`src/rtl/sobel_frame_streamer.sv`:
```
// Raster-order frame reader feeding the Sobel kernel: one pixel per cycle, optional inter-row gap.
// Latency mem_rd_o -> done_o is 2 cycles; no backpressure, the consumer must take every pixel.
module sobel_frame_streamer #(
  parameter int ROWS     = 480,
  parameter int COLS     = 640,
  parameter int LINE_GAP = 0,
  parameter int ADDR_W   = 19
) (
  input  logic              clk,
  input  logic              rst,
  input  logic              start_i,
  output logic              mem_rd_o,
  output logic [ADDR_W-1:0] mem_addr_o,
  input  logic [7:0]        mem_data_i,
  output logic [7:0]        grayscale_o,
  output logic              done_o,
  output logic              busy_o,
  output logic              frame_done_o
);

  localparam int ROW_W = (ROWS > 1) ? $clog2(ROWS) : 1;
  localparam int COL_W = $clog2(COLS);
  localparam int GAP_W = $clog2(LINE_GAP + 2);
  localparam logic [ROW_W-1:0] ROW_LAST = ROW_W'(ROWS - 1);
  localparam logic [COL_W-1:0] COL_LAST = COL_W'(COLS - 1);
  localparam logic [GAP_W-1:0] GAP_LAST = GAP_W'((LINE_GAP > 0) ? LINE_GAP - 1 : 0);

  typedef enum logic [1:0] {IDLE, READ, GAP, FLUSH} state_t;

  state_t            state, state_nxt;
  logic [ROW_W-1:0]  row;
  logic [COL_W-1:0]  col;
  logic [GAP_W-1:0]  gap_cnt;
  logic [ADDR_W-1:0] addr;
  logic              rd_d1, last_d1;
  logic              row_end, frame_end;

  assign row_end    = (col == COL_LAST);
  assign frame_end  = row_end && (row == ROW_LAST);
  assign mem_addr_o = rst ? '0 : addr;

  always_ff @(posedge clk) begin
    if (rst) state <= IDLE;
    else     state <= state_nxt;
  end

  always_comb begin
    state_nxt = state;
    mem_rd_o  = 1'b0;
    busy_o    = 1'b0;
    case (state)
      IDLE: if (start_i) state_nxt = READ;
      READ: begin
        mem_rd_o = 1'b1;
        busy_o   = 1'b1;
        if (frame_end)                         state_nxt = FLUSH;
        else if (row_end && (LINE_GAP > 0))    state_nxt = GAP;
      end
      GAP: begin
        busy_o = 1'b1;
        if (gap_cnt == GAP_LAST) state_nxt = READ;
      end
      FLUSH: begin
        busy_o = 1'b1;
        // Leave only once the last pixel is actually on the bus.
        if (frame_done_o) state_nxt = IDLE;
      end
      default: state_nxt = IDLE;
    endcase
    // Reset silences the outputs immediately so no read is launched in the reset cycle.
    if (rst) begin
      mem_rd_o = 1'b0;
      busy_o   = 1'b0;
    end
  end

  always_ff @(posedge clk) begin
    if (rst) begin
      row          <= '0;
      col          <= '0;
      gap_cnt      <= '0;
      addr         <= '0;
      rd_d1        <= 1'b0;
      last_d1      <= 1'b0;
      done_o       <= 1'b0;
      frame_done_o <= 1'b0;
      grayscale_o  <= '0;
    end else begin
      rd_d1        <= mem_rd_o;
      last_d1      <= mem_rd_o && frame_end;
      done_o       <= rd_d1;
      frame_done_o <= last_d1;
      if (rd_d1) grayscale_o <= mem_data_i;

      gap_cnt <= (state == GAP) ? gap_cnt + 1'b1 : '0;

      if (state == READ) begin
        if (frame_end) begin
          row  <= '0;
          col  <= '0;
          addr <= '0;
        end else if (row_end) begin
          col  <= '0;
          row  <= row + 1'b1;
          addr <= addr + 1'b1;
        end else begin
          col  <= col + 1'b1;
          addr <= addr + 1'b1;
        end
      end
    end
  end

endmodule

```
`config.mk`:
```
export PLATFORM = asap7
export DESIGN_NAME = sobel_frame_streamer
export DESIGN_NICKNAME = d
export VERILOG_FILES = /design/src/rtl/sobel_frame_streamer.sv
export SDC_FILE = /design/constraint.sdc
export NUM_CORES = 1
export LEC_CHECK = 0
export BUFFER_PORTS_ARGS = -buffer_cell BUFx2_ASAP7_75t_R
export CAP_MARGIN = 20
export CORE_MARGIN = 1.5
export CORE_UTILIZATION = 45
export CORNER = TC
export DETAILED_ROUTE_END_ITERATION = 8
export PLACE_DENSITY_LB_ADDON = 0.3
export SETUP_SLACK_MARGIN = 2.0
export SYNTH_ARGS = -nofsm -noshare
export SYNTH_HDL_FRONTEND = slang
export SYNTH_SLANG_ARGS = --single-unit
```
`constraint.sdc`:
```
# times in ps, capacitances in fF
create_clock -name clk -period 311 [get_ports clk]
set_input_delay 31.1 -clock clk [delete_from_list [all_inputs] [get_ports clk]]
set_output_delay 31.1 -clock clk [all_outputs]
set_load 1 [all_outputs]
```
== Word-level counts from Yosys, hierarchy flattened ==
Index checks and enable logic that the tools add are counted.

* $add $sub $neg: 4
* Eq/ne operators: 9
* Mux-type cells: 15
* Bitwise gates (word level): 1
* Reduce and logical (&&, ||, !) cells: 8

{| class="wikitable"
|+ Operators with widths
! cell !! count
|-
| $mux W19 || 2
|-
| $mux W10 || 2
|-
| $add A19 B1 Y19 const B || 1
|-
| $mux W9 || 2
|-
| $add A10 B1 Y10 const B || 1
|-
| $eq A10 B10 Y1 const B || 1
|-
| $add A9 B1 Y9 const B || 1
|-
| $eq A9 B9 Y1 const B || 1
|-
| $mux W2 || 4
|-
| $ne A2 B2 Y1 const B || 4
|-
| $pmux W2 S4 || 1
|-
| $eq A2 B2 Y1 const B || 2
|-
| $mux W1 || 4
|-
| $reduce_and A4 Y1 || 1
|-
| $reduce_or A3 Y1 || 1
|-
| $eq A2 B1 Y1 const B || 1
|-
| $logic_and A1 B1 Y1 || 2
|-
| $logic_not A2 Y1 || 1
|-
| $reduce_and A2 Y1 || 1
|-
| $reduce_bool A2 Y1 || 1
|-
| $reduce_or A2 Y1 || 1
|-
| $add A1 B1 Y1 const B || 1
|-
| $not A1 Y1 || 1
|}

* Flip-flop bits (word level): 53
* Input bits: 11
* Output and inout bits: 31
* Word-level logic and storage cells: 47

== Longest topological paths before layout ==
Gate-level depths: netlist of run 1.

* Depth after elaboration: 4
* Gate-level depth with buffers: 7
* Mapped depth without buffers: 5

== Worst setup path before layout of run 1 ==
Ideal clock, no wire load.

* Kind: register to register
* Start: reg addr[2]
* End: reg addr[13]
* Setup time: 14.4 ps
* Arrival: 289.6 ps
* Data required time: 296.6 ps
* Path slack: 7.0 ps
* Cell stages (with the launch flop): 7
* Buffers on the path: 1
* Period minus slack after synthesis: 304.0 ps
* Cells stage by stage: DFFHQNx1 OR4x1 OR5x1 BUFx3 OR4x1 XOR2x2 AND2x4

* Cells in the longest elaborated chain, start to end: 2

{| class="wikitable"
|+ Ends and longest elaborated chain
! element !! RTL line !! text
|-
| from (decl) || 34 || <nowiki>logic [ADDR_W-1:0] addr;</nowiki>
|-
| from (signal assigned) || 105 || <nowiki>addr <= addr + 1'b1;</nowiki>
|-
| from (signal assigned) || 108 || <nowiki>addr <= addr + 1'b1;</nowiki>
|-
| $add A19 B1 Y19 || 105, 108 ||
|-
| $mux W19 || 98 || <nowiki>if (frame_end) begin</nowiki>
|}

No other way between the ends.
A chain may end at the register's enable or synchronous reset.

== Worst setup path after layout of run 1 ==
* Start: reg addr[8]
* End: reg addr[13]

Same word-level chain as after synthesis.

==> metrics.md, run 1 <==
| Metric | Value |
|---|---|
| Status | finished, final reports clean |
| Worst reg2reg path depth | 5 |
| Critical R2R Launch | addr[8] |
| Starting DRT DRC Count | 128 |
| Mapped Area | 36.00 um^2 |
| Sw Ratio | 21.91% |
| Synth top cells by count | DFFHQNx1 (53), NOR2x1 (27), AND3x1 (22) |
| Final period demand of the worst path | between 300 and 400 ps |
| Final wirelength | 638 um |
| Setup TNS | 0 ps |
| Avg Cell Area, Syn | 0.1333 um^2 |
| Clock sink count | 53 |
| Most common cell in the synthesized netlist | DFFHQNx1 |
| Drt via density | between 6 and 7 |
| Most frequent CP cell | OR5x1 |
| Top-area cell type share of the netlist area | a little over two fifths |
| Fin Hold WS | approximately 12 ps |
| Fin nets | ~340 |
| Vias in the first global route | 2,305 |
| Crit-path max FO | 7 |
| Setup Viol. Count Final | 0 |
| Crit share post-route | 97.41% |
| Reg power frac | a little under three fifths |
| Post-synthesis sequential area ratio | between 40% and 50% |
| Worst path cell trace | OR5x1 -> OR5x1 -> OR4x1 -> XOR2x2 -> AND2x4 |
| Reg2reg end | addr[13] |
| Final Wtd Congestion | 0.5450 |
| Synthesis Warnings | 1 |
| #FFs+latches synth | 53 |
| CTS tree | done |
| First-pass GRT wire length | 1028 um |
| Area leader, netlist | DFFHQNx1 |
| Root Driver | BUFx2 |
| Top cells by area, synth | DFFHQNx1 (43%), NOR2x1 (6.6%), XOR2x2 (5.8%) |
| Kind of critical path | flop to flop |
| DR WL/cell | about 1.6 um |
| Die X | 11.94 um |
| Leak pwr | 41.16 nW |
| Fmax | around 3.3 GHz |
| # DRC | 0 |
| Main synth FF type | DFFHQNx1 |
| Slew headroom | between 50% and 60% |
| Clock transition at path regs | ~50 ps |
| # diodes | 0 |
| Crit. Startpoint | addr[8] |
| Depth of the CTS H-tree | 2 |
| Clk Latency, worst-skew pair | 59 ps |
| Std-Cell Rows | 32 |
| Port bufs | just over 40 |
| Clock Tree Buf Depth | 2 |
| Unrepaired setup endpoints after global routing | no |
| CTS Buf Count | 5 |
| Core Area | approximately 77 um^2 |
| P_int | 0.2931 mW |
| Syn Nets | 281 |
| Gate count of the mapped netlist | 270 |
| Worst setup SP type | flop |
| Share of layout cells above drive strength 1 | roughly 39% |
| Yosys cell types | 25 |
| Crit path max-delay cell type | OR5x1 |
| Crit path capture type | flop |
| CP max stage delay | roughly 73 ps |
| Post-CTS Setup Bufs | 0 |
| Pwr Density | roughly 8700 mW/mm^2 |
| GRT Residual Overflow | 0 |
| Initial Utilization | a little under half |
| FF-to-FF setup slack | between 8 and 9 ps |
| Setup Skew | 6.831 ps |
| Crit path to | addr[13] |
| Antenna viol nets, final | 0 |
| Worst Hold Class | primary input to flop |
| Area grow syn2layout | 20.01% |
| Via count | ~2.5k |
| Final Hold Viols | 0 |
| Number of max-cap violations | 0 |
| All-Layer GR Usage | 5.491% |
| DP HPWL | between 400 and 500 um |
| Die H | around 12 um |
| Worst Path Required | around 360 ps |
| Max-slew violations | 0 |
| Clock power frac | between 30% and 40% |
| Logic pwr share | 7.3% |
| Pin count of the biggest net entering global routing | 26 |
| I/O pins | between 40 and 50 |
| Net Switching | ~0.082 mW |
| Max VDD drop | 4.240 mV |
| Slew @ Worst Pin | about 140 ps |
| Die area | approximately 140 um^2 |
| Drt pass-1 iters | 4 |
| Asr flop ratio synth | 0% |
| Critical Path AT | around 350 ps |
| Worst hold path depth | 3 |
stage by stage:
step,setup slack (ps),util (%),instances,cell area (um^2),total power [mW]
floorplan,6.993,-,270,36.00,0.2353
global placement,11.61,53.77,380,41.39,0.2427
detailed placement,7.176,53.77,380,41.39,0.2430
CTS,4.105,56.10,396,43.19,0.3764
global route,3.075,56.12,396,43.20,0.3839
finish,8.063,56.12,396,43.20,0.3754
what timing repair did:
item | 4_1_cts | 5_1_grt
gates resized for setup | 0 | 1
hold endpoints to repair | 8 | 0
hold buffers | 8 | 0
endpoints found under the setup margin | 0 | 5
per-layer routing:
metal  GRT usage (%)  wire (um)  vias to the layer above  part of all wire (%)
M1                 -          -                     1050                     -
M2             12.93        275                     1331                    43
M3             10.46        292                      105                    46
M4             1.975         48                       26                   7.5
M5             1.444         20                        0                   3.1
M6                 0          0                        0                     0
M7                 0          0                        -                     0
sequential cells by signal, summed over array words and instances, names as in the netlist, 2 cells and up:
| signal | flops |
|---|---|
| addr | 19 |
| grayscale_o | 8 |
| state | 2 |
| row | 9 |
| col | 10 |
cells by family after synthesis:
group / count (synthesis) / share of synthesized area (%)
DFF: 53 / 42.93
buffers and inverters: 37 / 6.278
xor gates and xnor gates: 14 / 6.237
AOI/OAI and AO/OA: 32 / 10.33
and+or+nand+nor: 134 / 34.22
layout make-up:
class	instances	area (um^2)
Clock buffer	8	1.210
Inverter	20	0.8748
Multi-Input combinational cell	180	18.30
Fill cell	401	33.78
Sequential cell	53	15.45
Timing Repair Buffer	71	5.497
Tap cell	64	1.866
worst max-delay path, delay by kind of cell (launching register included):
family | cells | cell delay [ps]
xor gates and xnor gates | 1 | 36
DFF | 1 | 63
and+or+nand+nor | 4 | 193
layout by cell type (no fill, tap or decap), drive strengths merged:
cell	count
AND2	16
AND3	22
AND4	4
AO21	2
AO22	1
AO221	2
AO32	1
AOI21	1
BUF	79
DFFHQN	53
INV	20
NAND2	18
NOR2	27
OA21	2
OA211	14
OAI21	9
OR2	3
OR3	21
OR4	17
OR5	6
XNOR2	1
XOR2	13
power groups by stage:
stage	Combinational (mW)	Clock (mW)	Sequential, mW
6_report	0.0273	0.140	0.208
5_1_grt	0.0289	0.147	0.208
4_1_cts	0.0275	0.141	0.208
3_5_place_dp	0.0257	0	0.217
3_3_place_gp	0.0256	0	0.217
2_1_floorplan	0.0190	0	0.216
worst min path at each step:
stage | start | to | slack [ps]
after floorplan | last_d1 | frame_done_o | 49
after global placement | last_d1 | frame_done_o | 49
after detailed placement | last_d1 | frame_done_o | 49
after CTS | mem_data_i[5] | grayscale_o[5] | 11
after global routing | mem_data_i[1] | grayscale_o[1] | 7
final | mem_data_i[5] | grayscale_o[5] | 12
Note: power is estimated with default switching activity, not from simulation.
==> inputs of run 2 (changes only) <==
--- a/config.mk
+++ b/config.mk
@@ -5,8 +5,10 @@
 export SDC_FILE = /design/constraint.sdc
 export NUM_CORES = 1
 export LEC_CHECK = 0
+export ABC_AREA = 1
 export BUFFER_PORTS_ARGS = -buffer_cell BUFx2_ASAP7_75t_R
 export CAP_MARGIN = 20
+export CORE_ASPECT_RATIO = 0.5
 export CORE_MARGIN = 1.5
 export CORE_UTILIZATION = 45
 export CORNER = TC
==> run 2 against run 1 <==
Clock power is 29% lower. Fmax is 14% higher. Final area is 9.5% higher. Area after synthesis is 17% higher. Cell count is 7.1% higher. First-iteration DRC count is 70% lower. Sequential power is 2% higher. Combinational power is 40% higher. Synthesized cell count is 20% higher. Hold slack better by 7.5 ps. Wire length is 9.1% higher. Sequential cell count stayed put. Critical path type unchanged.
==> metrics.md, run 2 <==
| Metric | Value |
|---|---|
| Final Wtd Congestion | between 0.5 and 0.6 |
| Final Hold Viols | 0 |
| Starting DRT DRC Count | 39 |
| Register name with the most flops | addr |
| Clock power frac | between 20% and 30% |
| # diodes | 0 |
| Port bufs | slightly above 40 |
| Pwr Density | 7406 mW/mm^2 |
| Pin count of the biggest net entering global routing | 31 |
| Synthesis Warnings | 1 |
| Final Power | 0.3504 mW |
| Post-synthesis adder-cell area fraction | 0% |
| Area grow syn2layout | 12.59% |
| Max-slew violations | 0 |
| Gate count of the mapped netlist | 325 |
| Compound-cell area share of the yosys netlist | 12.98% |
| DR WL/cell | around 1.6 um |
| Largest regs | addr (19), col (10), row (9) |
| Most common cell in the synthesized netlist | NOR2x1 |
| Crit-path max FO | 12 |
| Net Switching | 0.08787 mW |
| Simple-Gate Fraction of Synth Area | between 30% and 40% |
| Number of max-cap violations | 0 |
| Unrepaired setup endpoints after global routing | no |
| Worst Hold Class | primary input to flop |
| Antenna viol nets, final | 0 |
| Worst setup SP type | flop |
| Slew @ Worst Pin | 137.2 ps |
| I/O pins | 42 |
| Yosys cell types | 32 |
| Std-Cell Rows | 24 |
| Clock transition at path regs | approximately 27 ps |
| Clock Tree Buf Depth | 2 |
| P_int | 0.2625 mW |
| Die area | between 150 and 200 um^2 |
| Synth top cells by count | NOR2x1 (71), DFFHQNx1 (53), INVx1 (39) |
| Vias in the first global route | about 2.5k |
| Fmax | 3.751 GHz |
| Post-CTS Setup Bufs | 0 |
| Largest family of logic cells by synthesized area | simple AND/OR/NAND/NOR gates |
| Via count | ~2.6k |
| DP Worst Slack | 44.43 ps |
| Logic pwr share | between 10 and 15% |
| Critical Path AT | around 310 ps |
| Core Area | slightly below 90 um^2 |
| Clk Latency, worst-skew pair | 59 ps |
| Most frequent cells in the layout | NOR2x1 (71), DFFHQNx1 (53), BUFx2 (52), INVx1 (39), NAND2x1 (28) |
| Crit share post-route | 85.72% |
| GRT M3 Usage | a little over a tenth |
| Area leader, netlist | DFFHQNx1 |
| Fin nets | between 300 and 400 |
| Crit path capture type | flop |
| # DRC | 0 |
| Share of layout cells above drive strength 1 | between 30% and 40% |
| #FFs+latches synth | 53 |
| XOR/XNOR Fraction of Synth Area | under 10% |
| Final Cell Area | 47.31 um^2 |
| Asr flop ratio synth | 0% |
| Commonest non-fill, non-tap cell in the layout | NOR2x1 |
| Setup Skew | 3.847 ps |
| Slew headroom | between 50 and 60% |
| CTS tree | done |
| GR M2 Demand/Resource | approximately an eighth |
| Kind of critical path | flop to flop |
| Die H | roughly 9.8 um |
| All-Layer GR Usage | roughly 5.5% |
| DP HPWL | around 540 um |
| Busiest grt layer | M2 |
| Mapped Area | around 42 um^2 |
| Largest register FFs | 19 |
| Die X | around 17 um |
| Reg power frac | roughly three fifths |
| Root Driver | BUFx4 |
| Status | finished, final reports clean |
| Final period demand of the worst path | approximately 270 ps |
| Clock sink count | 53 |
| Drt via density | a little over 6 |
| Setup Viol. Count Final | 0 |
| Max VDD drop | roughly 2.2 mV |
| First-pass GRT wire length | between 1000 and 1500 um |
| Setup TNS | 0 ps |
| M4 Use GR | approximately 1.7% |
| Final wirelength | approximately 700 um |
| Worst Slack Setup Final | between 40 and 50 ps |
| Cell Area, Placed | 46.00 um^2 |
| Depth of the CTS H-tree | 2 |
| Top-area cell type share of the netlist area | roughly 37% |
| Main synth FF type | DFFHQNx1 |
| Leak pwr | about 40 nW |
| Top cells by area, synth | DFFHQNx1 (37%), NOR2x1 (15%), NAND2x1 (5.8%) |
| CTS Buf Count | 5 |
| GRT Residual Overflow | 0 |
| Avg Cell Area, Syn | approximately 0.13 um^2 |
| Multi-input logic area | between 20 and 25 um^2 |
| Syn Nets | approximately 340 |
| Fill count | ~440 |
| Sw Ratio | 25.08% |
| Post-synthesis sequential area ratio | 36.78% |
| Drt pass-1 iters | 2 |
| Worst Path Required | 358 ps |
| Sequential cell area | roughly 15 um^2 |
| Initial Utilization | between 40% and 50% |
## run 2: worst paths after layout
| kind | from | endpoint | slack, ps | cells past startpoint |
|---|---|---|---|---|
| max | state[0] | addr[17] | 44 | 6 |
| min | mem_data_i[3] | grayscale_o[3] | 19 | 3 |
| max reg2reg | state[0] | addr[17] | 44 | 6 |
| min reg2reg | last_d1 | frame_done_o | 49 | 1 |
## run 2: cell families (layout without fill, tap and decap cells)
kind of cell    Yosys count  in the layout
xor+xnor                 11             11
buf+inv                  54            105
simple gates            159            159
flops                    53             53
compound gates           48             48
## run 2: area by class of cell
class,instances,share of cell area [%]
timing repair buffer,55,8.783
tap,48,2.958
clock buffer,8,1.541
inverter,42,4.068
sequential,53,32.67
multi-input combinational,218,49.98
## run 2: worst max-delay path, cell delays in order, from the launching register on
cell      delay [ps]
DFFHQNx1          73
NOR2x2            44
NAND2x1           38
NOR2x2            24
NAND3x1           23
XNOR2x2           39
NOR2x1            10
## run 2: per-layer routing
layer  share of wire (%)  wire (um)
M2                    44        306
M3                    48        332
M4                   5.9         41
M5                   2.2         15
M6                     0          0
M7                     0          0
## run 2: metrics by stage
stage	util, %	instances	hold WS [ps]
6_report	53.65	424	19.17
5_1_grt	53.65	424	15.76
4_1_cts	52.99	416	0.1460
3_5_place_dp	52.17	408	49.29
3_3_place_gp	52.17	408	49.18
2_1_floorplan	-	325	48.86
## run 2: timing repair
action | in CTS | in global routing
resized for setup | 0 | 0
hold endpoints to repair | 0 | 8
hold buffers | 0 | 8
## run 2: power by group through the flow
stage | sequential [mW] | combinational [mW] | clock (mW)
3_5_place_dp | 0.221 | 0.0369 | 0
6_report | 0.213 | 0.0383 | 0.0995
3_3_place_gp | 0.221 | 0.0366 | 0
2_1_floorplan | 0.220 | 0.0293 | 0
4_1_cts | 0.213 | 0.0371 | 0.102
5_1_grt | 0.213 | 0.0405 | 0.108
==> inputs of run 3 (changes only) <==
--- a/config.mk
+++ b/config.mk
@@ -5,7 +5,6 @@
 export SDC_FILE = /design/constraint.sdc
 export NUM_CORES = 1
 export LEC_CHECK = 0
-export ABC_AREA = 1
 export BUFFER_PORTS_ARGS = -buffer_cell BUFx2_ASAP7_75t_R
 export CAP_MARGIN = 20
 export CORE_ASPECT_RATIO = 0.5
==> run 3 against run 2 <==
Global-route usage rose by 0.15 points. Combinational power fell by 28%. Clock skew fell by 0.23 ps. Cell count fell by 11%. Utilization rose by 3.1 points. Power fell by 1.9%. Hold slack got worse by 3.9 ps. Setup slack got worse by 38 ps. Sequential power fell by 2%. Register-to-register slack got worse by 38 ps. Fmax fell by 13%.
==> metrics.md, run 3 (synthesis gave the netlist of run 1 again) <==
| Metric | Value |
|---|---|
| Die area | 145.9 um^2 |
| Crit path to | addr[13] |
| Reg2reg end | addr[13] |
| Worst Hold Class | primary input to flop |
| Setup TNS | 0 ps |
| Worst setup SP type | flop |
| Die H | about 9.3 um |
| Kind of critical path | flop to flop |
| Die X | ~16 um |
| CP bufs+invs | 0 |
| Core Area | ~75 um^2 |
| Crit path max-delay cell type | DFFHQNx1 |
| # diodes | 0 |
| Worst Path Required | 360 ps |
| Clock sink count | between 50 and 60 |
| Fin nets | approximately 350 |
| Starting DRT DRC Count | 11 |
| All-Layer GR Usage | 5.631% |
| I/O pins | 42 |
| Most frequent cells in the layout | DFFHQNx1 (53), BUFx2 (50), NOR2x1 (27), BUFx3 (23), AND3x1 (22) |
| Depth of the CTS H-tree | 2 |
| Register name with the most flops | addr |
| Commonest non-fill, non-tap cell in the layout | DFFHQNx1 |
| Worst path cell trace | OR5x1 -> OR5x1 -> OR4x1 -> XOR2x2 -> AND2x4 |
| Vias in the first global route | 2,385 |
| Share of layout cells above drive strength 1 | slightly below 40% |
| Leak pwr | 41.52 nW |
| Final Hold Viols | 0 |
| Setup Skew | ~3.6 ps |
| Status | finished, final reports clean |
| Final period demand of the worst path | 305.1 ps |
| Root Driver | BUFx4 |
| Largest regs | addr (19), col (10), row (9) |
| DP HPWL | 487.7 um |
| Final Wtd Congestion | about 0.51 |
| Slew headroom | approximately 55% |
| Std-Cell Rows | 22 |
| Pin count of the biggest net entering global routing | 23 |
| Most frequent CP cell | OR5x1 |
| Final wirelength | 669 um |
| Worst hold path depth | 3 |
| Slew @ Worst Pin | between 100 and 150 ps |
| First-pass GRT wire length | 1092 um |
| Crit path capture type | flop |
| Critical Path AT | about 350 ps |
| FF-to-FF setup slack | 6 ps |
| # DRC | 0 |
| Pwr Density | roughly 8000 mW/mm^2 |
| M4 routed WL | 56 um |
| Initial Utilization | 47.96% |
| Crit share post-route | between 90% and 100% |
| Antenna viol nets, final | 0 |
| M3 WL post-DR | approximately 300 um |
| Clock transition at path regs | roughly 29 ps |
| Port bufs | 41 |
| Crit-path max FO | 6 |
| M2 wire length | around 290 um |
| GRT Residual Overflow | 0 |
| CTS tree | done |
| Critical R2R Launch | addr[5] |
| Cell Area, Placed | 41.01 um^2 |
| CTS Buf Count | 5 |
| Fmax | 3.278 GHz |
| Area grow syn2layout | 18.43% |
| Max VDD drop | ~3.4 mV |
| CP max stage delay | 74 ps |
| WP depth | 5 |
| Clk Latency, worst-skew pair | ~59 ps |
| Setup Viol. Count Final | 0 |
| CP delay by family, top | simple AND/OR/NAND/NOR gates |
| Clock Tree Buf Depth | 2 |
| Final Cell Area | around 43 um^2 |
| Drt pass-1 iters | 4 |
| Unrepaired setup endpoints after global routing | no |
| Max-slew violations | 0 |
| Worst reg2reg path depth | 5 |
| Via count | between 2k and 3k |
| Drt via density | 6.752 |
| DR WL/cell | between 1.5 and 2 um |
| Crit. Startpoint | addr[5] |
| Largest register FFs | 19 |
| Number of max-cap violations | 0 |
run 3: cell types whose count changed in the layout (fill, tap and decap cells not counted), moves of 8 or more:
| cell | before | now |
|---|---|---|
| NOR2x1 | 71 | 27 |
| INVx1 | 39 | 20 |
| AND2x2 | 6 | 14 |
| AOI21x1 | 9 | 1 |
| NAND2x1 | 28 | 18 |
| NOR2x2 | 9 | 0 |
| XOR2x2 | 5 | 13 |
| OR4x1 | 3 | 17 |
| OR3x1 | 5 | 21 |
| AND3x1 | 11 | 22 |
| BUFx3 | 5 | 23 |
run 3: area by class of cell:
cell class | instances | area [um^2]
inverters | 20 | 0.8748
clock inverters | 1 | 0.07290
repair buffers | 75 | 5.949
clock buffers | 6 | 0.7144
flip-flops and latches | 53 | 15.45
well taps | 44 | 1.283
fillers | 378 | 32.43
multi-input cells | 180 | 18.28
run 3: worst min path at each step:
stage / start / end / slack, ps
2_1_floorplan: last_d1 / frame_done_o / 49
3_3_place_gp: last_d1 / frame_done_o / 50
3_5_place_dp: last_d1 / frame_done_o / 49
4_1_cts: mem_data_i[0] / grayscale_o[0] / 0.07
5_1_grt: mem_data_i[5] / grayscale_o[5] / 14
6_report: rst / frame_done_o / 15
run 3: worst register-to-register path: cells and delay by family (launching register included):
kind | cells | stage delay [ps]
DFF | 1 | 74
xor gates and xnor gates | 1 | 36
and+or+nand+nor | 4 | 185
run 3: metal layers:
metal	part of all wire, %	global-route usage (%)	vias to the layer above
M1	-	-	1057
M2	43	12.48	1343
M3	45	10.55	133
M4	8.4	2.548	26
M5	3.6	1.945	0
M6	0	0	0
M7	0	0	-
run 3: stage by stage:
step,utilization (%),instances,power [mW],setup slack [ps],hold WS [ps]
after floorplan,-,270,0.2353,6.993,48.86
after global placement,54.64,361,0.2425,10.43,49.76
after detailed placement,54.64,361,0.2431,6.897,49.45
after CTS,56.37,375,0.3446,3.969,0.07316
after global routing,56.80,379,0.3530,2.456,14.26
final,56.80,379,0.3438,5.933,15.24
run 3: report_power, final:
group / switching (mW) / internal, mW
clock: 0.0636 / 0.0442
combinational: 0.0136 / 0.0139
sequential: 0.00372 / 0.205
total: 0.0809 / 0.263
run 3: what timing repair did:
| item | in CTS | in global routing |
|---|---|---|
| endpoints found under the setup margin | 0 | 4 |
| hold buffers | 7 | 2 |
| endpoints found under the hold margin | 8 | 2 |
| setup buffers | 0 | 2 |
| resized for setup | 0 | 0 |
